## src/rtl/snake_pkg.sv

```systemverilog
// Shared types and default speed constants for the snake core.
package snake_pkg;

  typedef enum logic [1:0] {
    IDLE  = 2'd0,
    RUN   = 2'd1,
    PAUSE = 2'd2,
    OVER  = 2'd3
  } tick_state_t;

  localparam int unsigned DefDwidth      = 8;
  localparam int unsigned DefLevels      = 8;
  localparam int unsigned DefBasePeriod  = 30;
  localparam int unsigned DefStepPeriod  = 3;
  localparam int unsigned DefMinPeriod   = 6;

endpackage

```

## src/rtl/speed_period.sv

```systemverilog
// Combinational speed level to tick period map, floored at MIN_PERIOD without underflow.
module speed_period
  import snake_pkg::*;
#(
  parameter int unsigned dwidth      = DefDwidth,
  parameter int unsigned LW          = $clog2(DefLevels),
  parameter int unsigned BASE_PERIOD = DefBasePeriod,
  parameter int unsigned STEP_PERIOD = DefStepPeriod,
  parameter int unsigned MIN_PERIOD  = DefMinPeriod
) (
  input  logic [LW-1:0]     level_i,
  output logic [dwidth-1:0] period_o
);

  localparam logic [31:0] Span = 32'(BASE_PERIOD - MIN_PERIOD);

  logic [31:0] reduction;

  always_comb begin
    reduction = 32'(level_i) * STEP_PERIOD;
    // Compare against the span first so the subtraction can never wrap.
    if (reduction >= Span) begin
      period_o = dwidth'(MIN_PERIOD);
    end else begin
      period_o = dwidth'(32'(BASE_PERIOD) - reduction);
    end
  end

endmodule

```

## src/rtl/tick_scheduler.sv

```systemverilog
// Game-speed controller: counts frame strobes into game ticks and sequences run/pause/over.
module tick_scheduler
  import snake_pkg::*;
#(
  parameter int unsigned dwidth      = DefDwidth,
  parameter int unsigned LEVELS      = DefLevels,
  parameter int unsigned BASE_PERIOD = DefBasePeriod,
  parameter int unsigned STEP_PERIOD = DefStepPeriod,
  parameter int unsigned MIN_PERIOD  = DefMinPeriod,
  localparam int unsigned LW         = $clog2(LEVELS)
) (
  input  logic          clk,
  input  logic          reset,
  input  logic          frame_en,
  input  logic          start,
  input  logic          pause,
  input  logic          speed_up,
  input  logic          game_over,
  output logic          tick,
  output logic [LW-1:0] level,
  output logic [1:0]    state,
  output logic          running
);

  localparam logic [LW-1:0] MaxLevel = LW'(LEVELS - 1);

  tick_state_t       state_q, state_d;
  logic [dwidth-1:0] count_q, count_d;
  logic [LW-1:0]     level_q, level_d;
  logic              tick_q, tick_d;
  logic [dwidth-1:0] period;

  speed_period #(
    .dwidth      (dwidth),
    .LW          (LW),
    .BASE_PERIOD (BASE_PERIOD),
    .STEP_PERIOD (STEP_PERIOD),
    .MIN_PERIOD  (MIN_PERIOD)
  ) u_speed_period (
    .level_i  (level_q),
    .period_o (period)
  );

  always_comb begin
    state_d = state_q;
    count_d = count_q;
    level_d = level_q;
    tick_d  = 1'b0;
    unique case (state_q)
      IDLE, OVER: begin
        if (start) begin
          state_d = RUN;
          count_d = '0;
          level_d = '0;
        end
      end
      RUN: begin
        if (game_over) begin
          state_d = OVER;
        end else if (pause) begin
          state_d = PAUSE;
        end else begin
          // >= catches a count left above a period that just shrank.
          if (frame_en) begin
            if (count_q >= period - dwidth'(1)) begin
              count_d = '0;
              tick_d  = 1'b1;
            end else begin
              count_d = count_q + dwidth'(1);
            end
          end
          if (speed_up && (level_q != MaxLevel)) begin
            level_d = level_q + LW'(1);
          end
        end
      end
      PAUSE: begin
        if (game_over) begin
          state_d = OVER;
        end else if (pause) begin
          state_d = RUN;
        end
      end
    endcase
  end

  always_ff @(posedge clk or posedge reset) begin
    if (reset) begin
      state_q <= IDLE;
      count_q <= '0;
      level_q <= '0;
      tick_q  <= 1'b0;
    end else begin
      state_q <= state_d;
      count_q <= count_d;
      level_q <= level_d;
      tick_q  <= tick_d;
    end
  end

  assign tick    = tick_q;
  assign level   = level_q;
  assign state   = state_q;
  assign running = (state_q == RUN);

endmodule

```

## config.mk

```make
export PLATFORM = asap7
export DESIGN_NAME = tick_scheduler
export DESIGN_NICKNAME = d
export VERILOG_FILES = /design/src/rtl/snake_pkg.sv /design/src/rtl/speed_period.sv /design/src/rtl/tick_scheduler.sv
export SDC_FILE = /design/constraint.sdc
export NUM_CORES = 1
export LEC_CHECK = 0
export BUFFER_PORTS_ARGS = -buffer_cell BUFx2_ASAP7_75t_R
export CAP_MARGIN = 20
export CORE_MARGIN = 1.5
export CORE_UTILIZATION = 55
export CORNER = TC
export DETAILED_ROUTE_END_ITERATION = 6
export GPL_TIMING_DRIVEN = 1
export PLACE_DENSITY = 0.76
export SYNTH_ARGS = -nofsm -noshare
export SYNTH_HDL_FRONTEND = slang
export SYNTH_SLANG_ARGS = --single-unit
```

## constraint.sdc

```tcl
# times in ps, capacitances in fF
create_clock -name clk -period 300 [get_ports clk]
set_input_delay 60 -clock clk [delete_from_list [all_inputs] [get_ports clk]]
set_output_delay 60 -clock clk [all_outputs]
set_load 2 [all_outputs]
```

==> results of run 1 <==
==> final cells by class <==
cell class	instances	area share, %
inverter	15	4.82
clock buffer	4	1.93
multi-input combinational	71	48.0
tap	34	6.55
sequential	11	27.6
timing repair buffer	16	8.00
tie	11	3.18
==> state kept, by name, indices dropped and copies added (netlist names) <==
| signal | cells |
|---|---|
| state | 2 |
| level | 3 |
| count_q | 5 |
| tick | 1 |
==> worst min path at each step <==
stage               depth (start not counted)                 start                     end
finish                                      2                 reset    state[0]$_DFFE_PP0P_
global route                                2                 reset    level[2]$_DFFE_PP0P_
CTS                                         2                 reset    state[0]$_DFFE_PP0P_
detailed placement                          2                 reset    level[2]$_DFFE_PP0P_
global placement                            1  level[2]$_DFFE_PP0P_    level[2]$_DFFE_PP0P_
floorplan                                   1                 reset  count_q[0]$_DFFE_PP0P_
==> metal layers <==
metal	GRT usage [%]	vias to the layer above	wire length, um
M3	10.9	69	122
M4	1.93	10	27
M5	2.10	0	7
M7	0	-	0
M2	11.3	534	88
M1	-	399	-
M6	0	0	0
==> cells by family (layout without fill, tap and decap cells) <==
| kind of cell | after synthesis | after routing | share of synthesized area [%] |
|---|---|---|---|
| compound gates | 28 | 28 | 25.3 |
| flops | 11 | 11 | 32.8 |
| buf+inv | 19 | 35 | 9.85 |
| xor+xnor | 1 | 1 | 1.26 |
| simple gates | 42 | 42 | 30.5 |
| other cells | 1 | 11 | 0.344 |
==> cell usage after synthesis (all sizes together) <==
library cell / count
INV: 15
DFFASRHQN: 11
OR3: 9
NOR2: 8
OA21: 7
AO21: 6
AND2: 5
AND4: 5
AND3: 4
BUF: 4
NAND2: 4
OR2: 4
AO22: 3
AO32: 3
OA211: 3
OAI21: 2
AND5: 1
AO211: 1
AO221: 1
AOI21: 1
NAND3: 1
OA22: 1
OR4: 1
TIEHI: 1
XNOR2: 1
==> worst reg2reg max path, delay by kind of cell (launching register included) <==
kind	cells	stage delay (ps)
compound gates	3	103
flops	1	94
simple gates	3	87
==> power by group <==
group          total [uW]  leakage [uW]  switching (uW)  internal, uW
Combinational        98.6       0.00980            52.1          46.5
Sequential           56.0       0.00169            13.7          42.3
Clock                28.2      0.000273            14.7          13.5
==> per-stage QoR <==
stage                     hold WS, ps  worst slack (ps)  cells  instance area, sq um  total power (uW)
final                            37.1              11.1    162                  15.1               183
after global routing             37.7              5.77    162                  15.1               191
after CTS                        36.6              12.8    162                  15.1               184
after detailed placement         85.9              19.0    158                  14.8               155
after global placement           84.7              21.0    158                  14.8               155
after floorplan                  61.6              35.7    112                  13.2               139
==> flow_metrics.tcl, run 1 <==
set metrics [dict create \
    status "finished clean" \
    critPathSlowestCell "DFFASRHQNx1" \
    grt_use_total_pct 5.39 \
    cts_buffer_depth 2 \
    routed_via_density 6.25 \
    hpwl_um 195 \
    path_clk_slew_ps 22 \
    rr_worst_depth 6 \
    htreeDepth 1 \
    period_needed_ps 289 \
    syn_avg_cell_area_sq_um 0.125 \
    clock_latency_ps 40 \
    multi_input_area_sq_um 7.26 \
    grt_max_degree 12 \
    required_ps 336 \
    cts_tree "built" \
    gp_congestion 0.542 \
    drt_iter0_markers 54 \
    cap_violations 0 \
    totalWireLength_um 246 \
    worst_pin_slew_ps 98.4 \
    crit_path_end "count_q[1]$_DFFE_PP0P_" \
    vias 1012 \
    path_cells "AO21x1, OR2x2, AND3x2, OA211x2, OR3x1, AO22x2" \
    grt_pass1_wl_um 424 \
    yosysWarningCount 1 \
    grt-ovfl-total 0 \
    regArea_sq_um 4.17 \
    rrSetupSlack_ps 11 \
    area_delta_synth_final_pct 18.9 \
    firstDrtPassIters 3 \
    wl_per_cell_um 1.52 \
    seq_area_frac_synth_pct 32.8 \
    synth_area_sq_um 12.7 \
    die_h_um 7.81 \
    synth_cell_types 30 \
    hp-class "in -> async" \
    setup_tns_ps 0 \
    critPathMaxFanout 10 \
    cts-root-buf "BUFx2" \
    cp-startpoint "level[2]$_DFFE_PP0P_" \
    nNetsFinal 136 \
    io_pins 14 \
    synth_top_area_cell "DFFASRHQNx1" \
    grt_pass1_vias 950 \
    finalHoldViolCount 0 \
    grt_setup_unrepaired "false" \
    ant_nets 0 \
    start_util_pct 58.4 \
    layout-drive-gt1-share_pct 37.5 \
    leakagePower_uw 0.0118 \
    fin_crit_sh_pct 96.3 \
    synth_top_area_share_pct 32.8 \
    worst_ep_arrival_time_ps 324 \
    final_cell_mix "BUFx2 (17), INVx1 (11), DFFASRHQNx1 (11), TIEHIx1 (11), OR3x1 (9)" \
    coreArea_sq_um 21.8 \
    reg2reg_from "level[2]$_DFFE_PP0P_" \
    irDropWorstVdd_v 0.00392 \
    drc 0 \
    endpoint_kind "flop" \
    synthTopCellsByArea "DFFASRHQNx1 (33%), OR3x1 (6.2%), OA21x2 (5.6%), NOR2x1 (5.5%), AO21x1 (4.1%)" \
    finalSetupViolCount 0 \
    ctsResizeCount 0 \
    syn_inst 102 \
    r2r_end "count_q[1]$_DFFE_PP0P_" \
    crit_buf_inv 0 \
    worst-path-stages 6 \
    startpoint_type "flop" \
    die_w_um 7.81 \
    drv_slew 0 \
    ys_seq_elements 11 \
    cts_buffers 3 \
    post-cts-setup-buffers 0 \
    slew-limit-headroom_pct 69.3 \
    cts_sinks 11 \
    dieArea_sq_um 61.0 \
    cts_hold_buf 0 \
    placementRows 17 \
    fmax_ghz 3.46 \
    critPathKind "reg -> reg" \
    port_buffers 13 \
    layout_commonest_cell "BUFx2" \
    clock_skew_ps 2.71 \
    diodes 0 \
    crit_family "compound AO/OA/AOI/OAI gates" \
    power_density_mw_per_mm2 12100 \
    layout.core_utilization_pct 69.4 \
    cp_slowest_stage_delay_ps 94 \
    fillCellCount 141 \
]
(Power assumes the default switching activity.)
==> run 2, diff against run 1 <==
--- a/config.mk
+++ b/config.mk
@@ -5,7 +5,7 @@
 export SDC_FILE = /design/constraint.sdc
 export NUM_CORES = 1
 export LEC_CHECK = 0
-export BUFFER_PORTS_ARGS = -buffer_cell BUFx2_ASAP7_75t_R
+export BUFFER_PORTS_ARGS = -buffer_cell BUFx3_ASAP7_75t_R
 export CAP_MARGIN = 20
 export CORE_MARGIN = 1.5
 export CORE_UTILIZATION = 55
==> run 2 against run 1 <==
Against the previous run:
- routed wire length down 0.81%
- critical path depth unchanged
- sequential power is essentially flat
- final area increased by 1.3%
- power grew 1.9%
- non-clock buffer count unchanged
- clock-buffer cell count did not move
- clock skew increased by 0.60 ps
- flip-flop and latch count unchanged
- global-route usage decreased by 0.16 points
- critical path type unchanged
- largest power group unchanged
==> flow_metrics.tcl, run 2 (same netlist as run 1, synthesis figures left out) <==
set metrics [dict create \
    clock_latency_ps 40 \
    critPathMaxFanout 10 \
    area_delta_synth_final_pct 20.4 \
    grt_use_total_pct 5.23 \
    dp_cells 158 \
    diodes 0 \
    start_util_pct 58.4 \
    cts_buffer_depth 2 \
    worst_pin_slew_ps 96.1 \
    layout-drive-gt1-share_pct 37.5 \
    cts_sinks 11 \
    layout.core_utilization_pct 70.3 \
    placed_area_sq_um 15.0 \
    routed_via_density 5.99 \
    die_h_um 7.81 \
    setup_tns_ps 0 \
    cap_violations 0 \
    required_ps 335 \
    finalHoldViolCount 0 \
    htreeDepth 1 \
    hpwl_um 196 \
    final_cell_mix "BUFx3 (16), INVx1 (11), DFFASRHQNx1 (11), TIEHIx1 (11), OR3x1 (9)" \
    coreArea_sq_um 21.8 \
    gp_congestion 0.537 \
    grt-ovfl-total 0 \
    layout_commonest_cell "BUFx3" \
    critPathKind "reg -> reg" \
    drt_iter0_markers 38 \
    power_density_mw_per_mm2 12200 \
    grt_pass1_wl_um 415 \
    ctsResizeCount 0 \
    cts_buffers 3 \
    period_needed_ps 287 \
    regArea_sq_um 4.17 \
    io_pins 14 \
    die_w_um 7.81 \
    final_cells 162 \
    fin_worst_hold_slack_ps 35.7 \
    totalWireLength_um 244 \
    irDropWorstVdd_v 0.00404 \
    grt_pass1_vias 978 \
    multi_input_area_sq_um 7.26 \
    startpoint_type "flop" \
    cts_tree "built" \
    largest_reg_flops 5 \
    leakagePower_uw 0.0123 \
    post-cts-setup-buffers 0 \
    placementRows 17 \
    ant_nets 0 \
    drc 0 \
    fin_crit_sh_pct 95.5 \
    wl_per_cell_um 1.51 \
    fillCellCount 134 \
    hp-class "in -> async" \
    design_area_sq_um 15.3 \
    drv_slew 0 \
    clock_skew_ps 3.31 \
    nNetsFinal 136 \
    finalSetupViolCount 0 \
    port_buffers 13 \
    dieArea_sq_um 61.0 \
    worst_ep_arrival_time_ps 322 \
    firstDrtPassIters 2 \
    status "finished clean" \
    fmax_ghz 3.49 \
    endpoint_kind "flop" \
    path_clk_slew_ps 23 \
    cts-root-buf "BUFx2" \
    grt_setup_unrepaired "false" \
    cts_hold_buf 0 \
    vias 971 \
    grt_max_degree 12 \
    slew-limit-headroom_pct 70.0 \
    top_register "count_q" \
]
-- run 2: cell type report --
type	instances	share of cell area, %
well taps	34	6.47
clock buffers	4	1.90
inverters	15	4.76
tie cells	11	3.14
flip-flops and latches	11	27.2
multi-input cells	71	47.4
repair buffers	16	9.13
-- run 2: critical path, cell delays in order (launching register included) --
cell and delay, ps:
DFFASRHQNx1 94, AO21x1 36, OR2x2 31, AND3x2 24
OA211x2 38, OR3x1 30, AO22x2 26
-- run 2: power by group --
part / switching, uW / internal (uW) / total [uW]
registers: 14.1 / 42.3 / 56.3
clock network: 14.6 / 13.5 / 28.1
logic: 52.0 / 49.8 / 102
total: 80.7 / 106 / 186
-- run 2: metrics by stage --
| stage | total power [uW] | worst slack (ps) |
|---|---|---|
| global route | 193 | 7.36 |
| CTS | 187 | 15.5 |
| floorplan | 139 | 35.7 |
| finish | 186 | 13.4 |
| global placement | 158 | 21.2 |
| detailed placement | 159 | 20.2 |
-- run 2: per-layer routing --
layer	track usage, %	vias to the layer above	routed length [um]
M7	0	-	0
M4	1.58	9	19
M3	10.9	47	124
M2	10.8	516	92
M5	2.03	0	8
M6	0	0	0
M1	-	399	-
-- run 2: final timing paths --
kind | start | end | slack (ps) | cells past startpoint
max | level[2]$_DFFE_PP0P_ | count_q[1]$_DFFE_PP0P_ | 13 | 6
min | reset | state[0]$_DFFE_PP0P_ | 36 | 2
max reg2reg | level[2]$_DFFE_PP0P_ | count_q[1]$_DFFE_PP0P_ | 13 | 6
min reg2reg | level[2]$_DFFE_PP0P_ | level[2]$_DFFE_PP0P_ | 86 | 1
max in group asynchronous | reset | tick$_DFF_PP0_ | 241 | 2
min in group clk | start | state[1]$_DFFE_PP0P_ | 53 | 3
==> run 3, diff against run 2 <==
--- a/config.mk
+++ b/config.mk
@@ -12,7 +12,7 @@
 export CORNER = TC
 export DETAILED_ROUTE_END_ITERATION = 6
 export GPL_TIMING_DRIVEN = 1
-export PLACE_DENSITY = 0.76
+export PLACE_DENSITY = 0.89
 export SYNTH_ARGS = -nofsm -noshare
 export SYNTH_HDL_FRONTEND = slang
 export SYNTH_SLANG_ARGS = --single-unit
==> run 3 against run 2 <==
Against the previous run:
- critical path depth did not move
- non-clock buffer count rose by 2
- clock power barely moved
- clock-buffer cell count did not move
==> flow_metrics.tcl, run 3 (same netlist as run 1, synthesis figures left out) <==
set metrics [dict create \
    slew-limit-headroom_pct 70.2 \
    leakagePower_uw 0.0127 \
    vias 1036 \
    hp-class "in -> async" \
    placementRows 17 \
    period_needed_ps 282 \
    critPathKind "reg -> reg" \
    clock_skew_ps 2.98 \
    die_h_um 7.81 \
    ant_nets 0 \
    drt_iter0_markers 48 \
    coreArea_sq_um 21.8 \
    ctsResizeCount 0 \
    status "finished clean" \
    layout_commonest_cell "BUFx3" \
    endpoint_kind "flop" \
    required_ps 335 \
    irDropWorstVdd_v 0.00371 \
    cts-root-buf "BUFx2" \
    cts_buffers 3 \
    drc 0 \
    placed_area_sq_um 15.2 \
    hpwl_um 184 \
    worst_ep_arrival_time_ps 317 \
    final_cell_mix "BUFx3 (18), INVx1 (11), DFFASRHQNx1 (11), TIEHIx1 (11), OR3x1 (9)" \
    grt_setup_unrepaired "false" \
    grt_max_degree 12 \
    layout.core_utilization_pct 71.1 \
    nNetsFinal 138 \
    fin_worst_hold_slack_ps 35.4 \
    grt_pass1_wl_um 422 \
    fin_crit_sh_pct 93.9 \
    cts_sinks 11 \
    worst_pin_slew_ps 95.2 \
    cts_buffer_depth 2 \
    firstDrtPassIters 2 \
    post-cts-setup-buffers 0 \
    htreeDepth 1 \
    io_pins 14 \
    dieArea_sq_um 61.0 \
    grt_pass1_vias 1003 \
    fillCellCount 127 \
    grt_use_total_pct 5.36 \
    cts_hold_buf 0 \
    clock_latency_ps 41 \
    finalHoldViolCount 0 \
    wl_per_cell_um 1.50 \
    critPathMaxFanout 9 \
    path_clk_slew_ps 21 \
    grt-ovfl-total 0 \
    cap_violations 0 \
    routed_via_density 6.32 \
    cp_slowest_stage_delay_ps 90 \
    diodes 0 \
    area_delta_synth_final_pct 21.8 \
    layout-drive-gt1-share_pct 38.5 \
    fmax_ghz 3.55 \
    multi_input_area_sq_um 7.26 \
    regArea_sq_um 4.17 \
    port_buffers 13 \
    setup_tns_ps 0 \
    design_area_sq_um 15.5 \
    drv_slew 0 \
    die_w_um 7.81 \
    start_util_pct 58.4 \
    critPathSlowestCell "DFFASRHQNx1" \
    totalWireLength_um 246 \
    largest_reg_flops 5 \
    startpoint_type "flop" \
    power_density_mw_per_mm2 12100 \
    path_cells "AO21x1, OR2x2, AND3x2, OA211x2, OR3x1, AO22x2" \
    final_cells 164 \
    dp_cells 160 \
    cts_tree "built" \
    gp_congestion 0.554 \
    top_register "count_q" \
    finalSetupViolCount 0 \
]
-- run 3: cell types whose count changed in the layout (fill, tap and decap cells not counted), sizes merged --
cell,before,now
BUF,20,22
-- run 3: per-layer routing --
layer | wire length, um | vias to the layer above | track usage (%)
M2 | 87 | 554 | 10.6
M1 | - | 403 | -
M6 | 0 | 0 | 0
M3 | 126 | 70 | 11.2
M4 | 24 | 9 | 2.00
M7 | 0 | - | 0
M5 | 8 | 0 | 2.31
-- run 3: report_power, final --
part | internal (uW) | switching (uW) | total [uW]
combinational | 50.3 | 52.6 | 103
sequential | 42.3 | 13.8 | 56.1
clock | 13.5 | 14.5 | 28.0
-- run 3: worst max-delay path: cells and delay by family, from the launching register on --
| kind | cells | cell delay (ps) |
|---|---|---|
| AOI/OAI and AO/OA | 3 | 100 |
| and+or+nand+nor | 3 | 85 |
| DFF | 1 | 90 |
-- run 3: area by class of cell --
cell class	instances	share of cell area, %
tap	34	6.40
sequential	11	26.9
multi-input combinational	71	46.8
timing repair buffer	18	10.2
inverter	15	4.70
clock buffer	4	1.88
tie	11	3.10
-- run 3: final timing paths --
path,from,to,slack [ps],cells past startpoint
max in group asynchronous,reset,count_q[1]$_DFFE_PP0P_,242,2
min reg2reg,state[1]$_DFFE_PP0P_,state[1]$_DFFE_PP0P_,90,2
max,level[2]$_DFFE_PP0P_,count_q[1]$_DFFE_PP0P_,18,6
max reg2reg,level[2]$_DFFE_PP0P_,count_q[1]$_DFFE_PP0P_,18,6
min,reset,state[0]$_DFFE_PP0P_,35,2
min in group clk,start,state[1]$_DFFE_PP0P_,52,3
-- run 3: per-stage QoR --
stage                     setup slack, ps  power (uW)
final                                18.3         187
after global routing                 12.4         195
after CTS                            20.1         188
after detailed placement             25.3         159
after global placement               24.8         158
after floorplan                      35.7         139
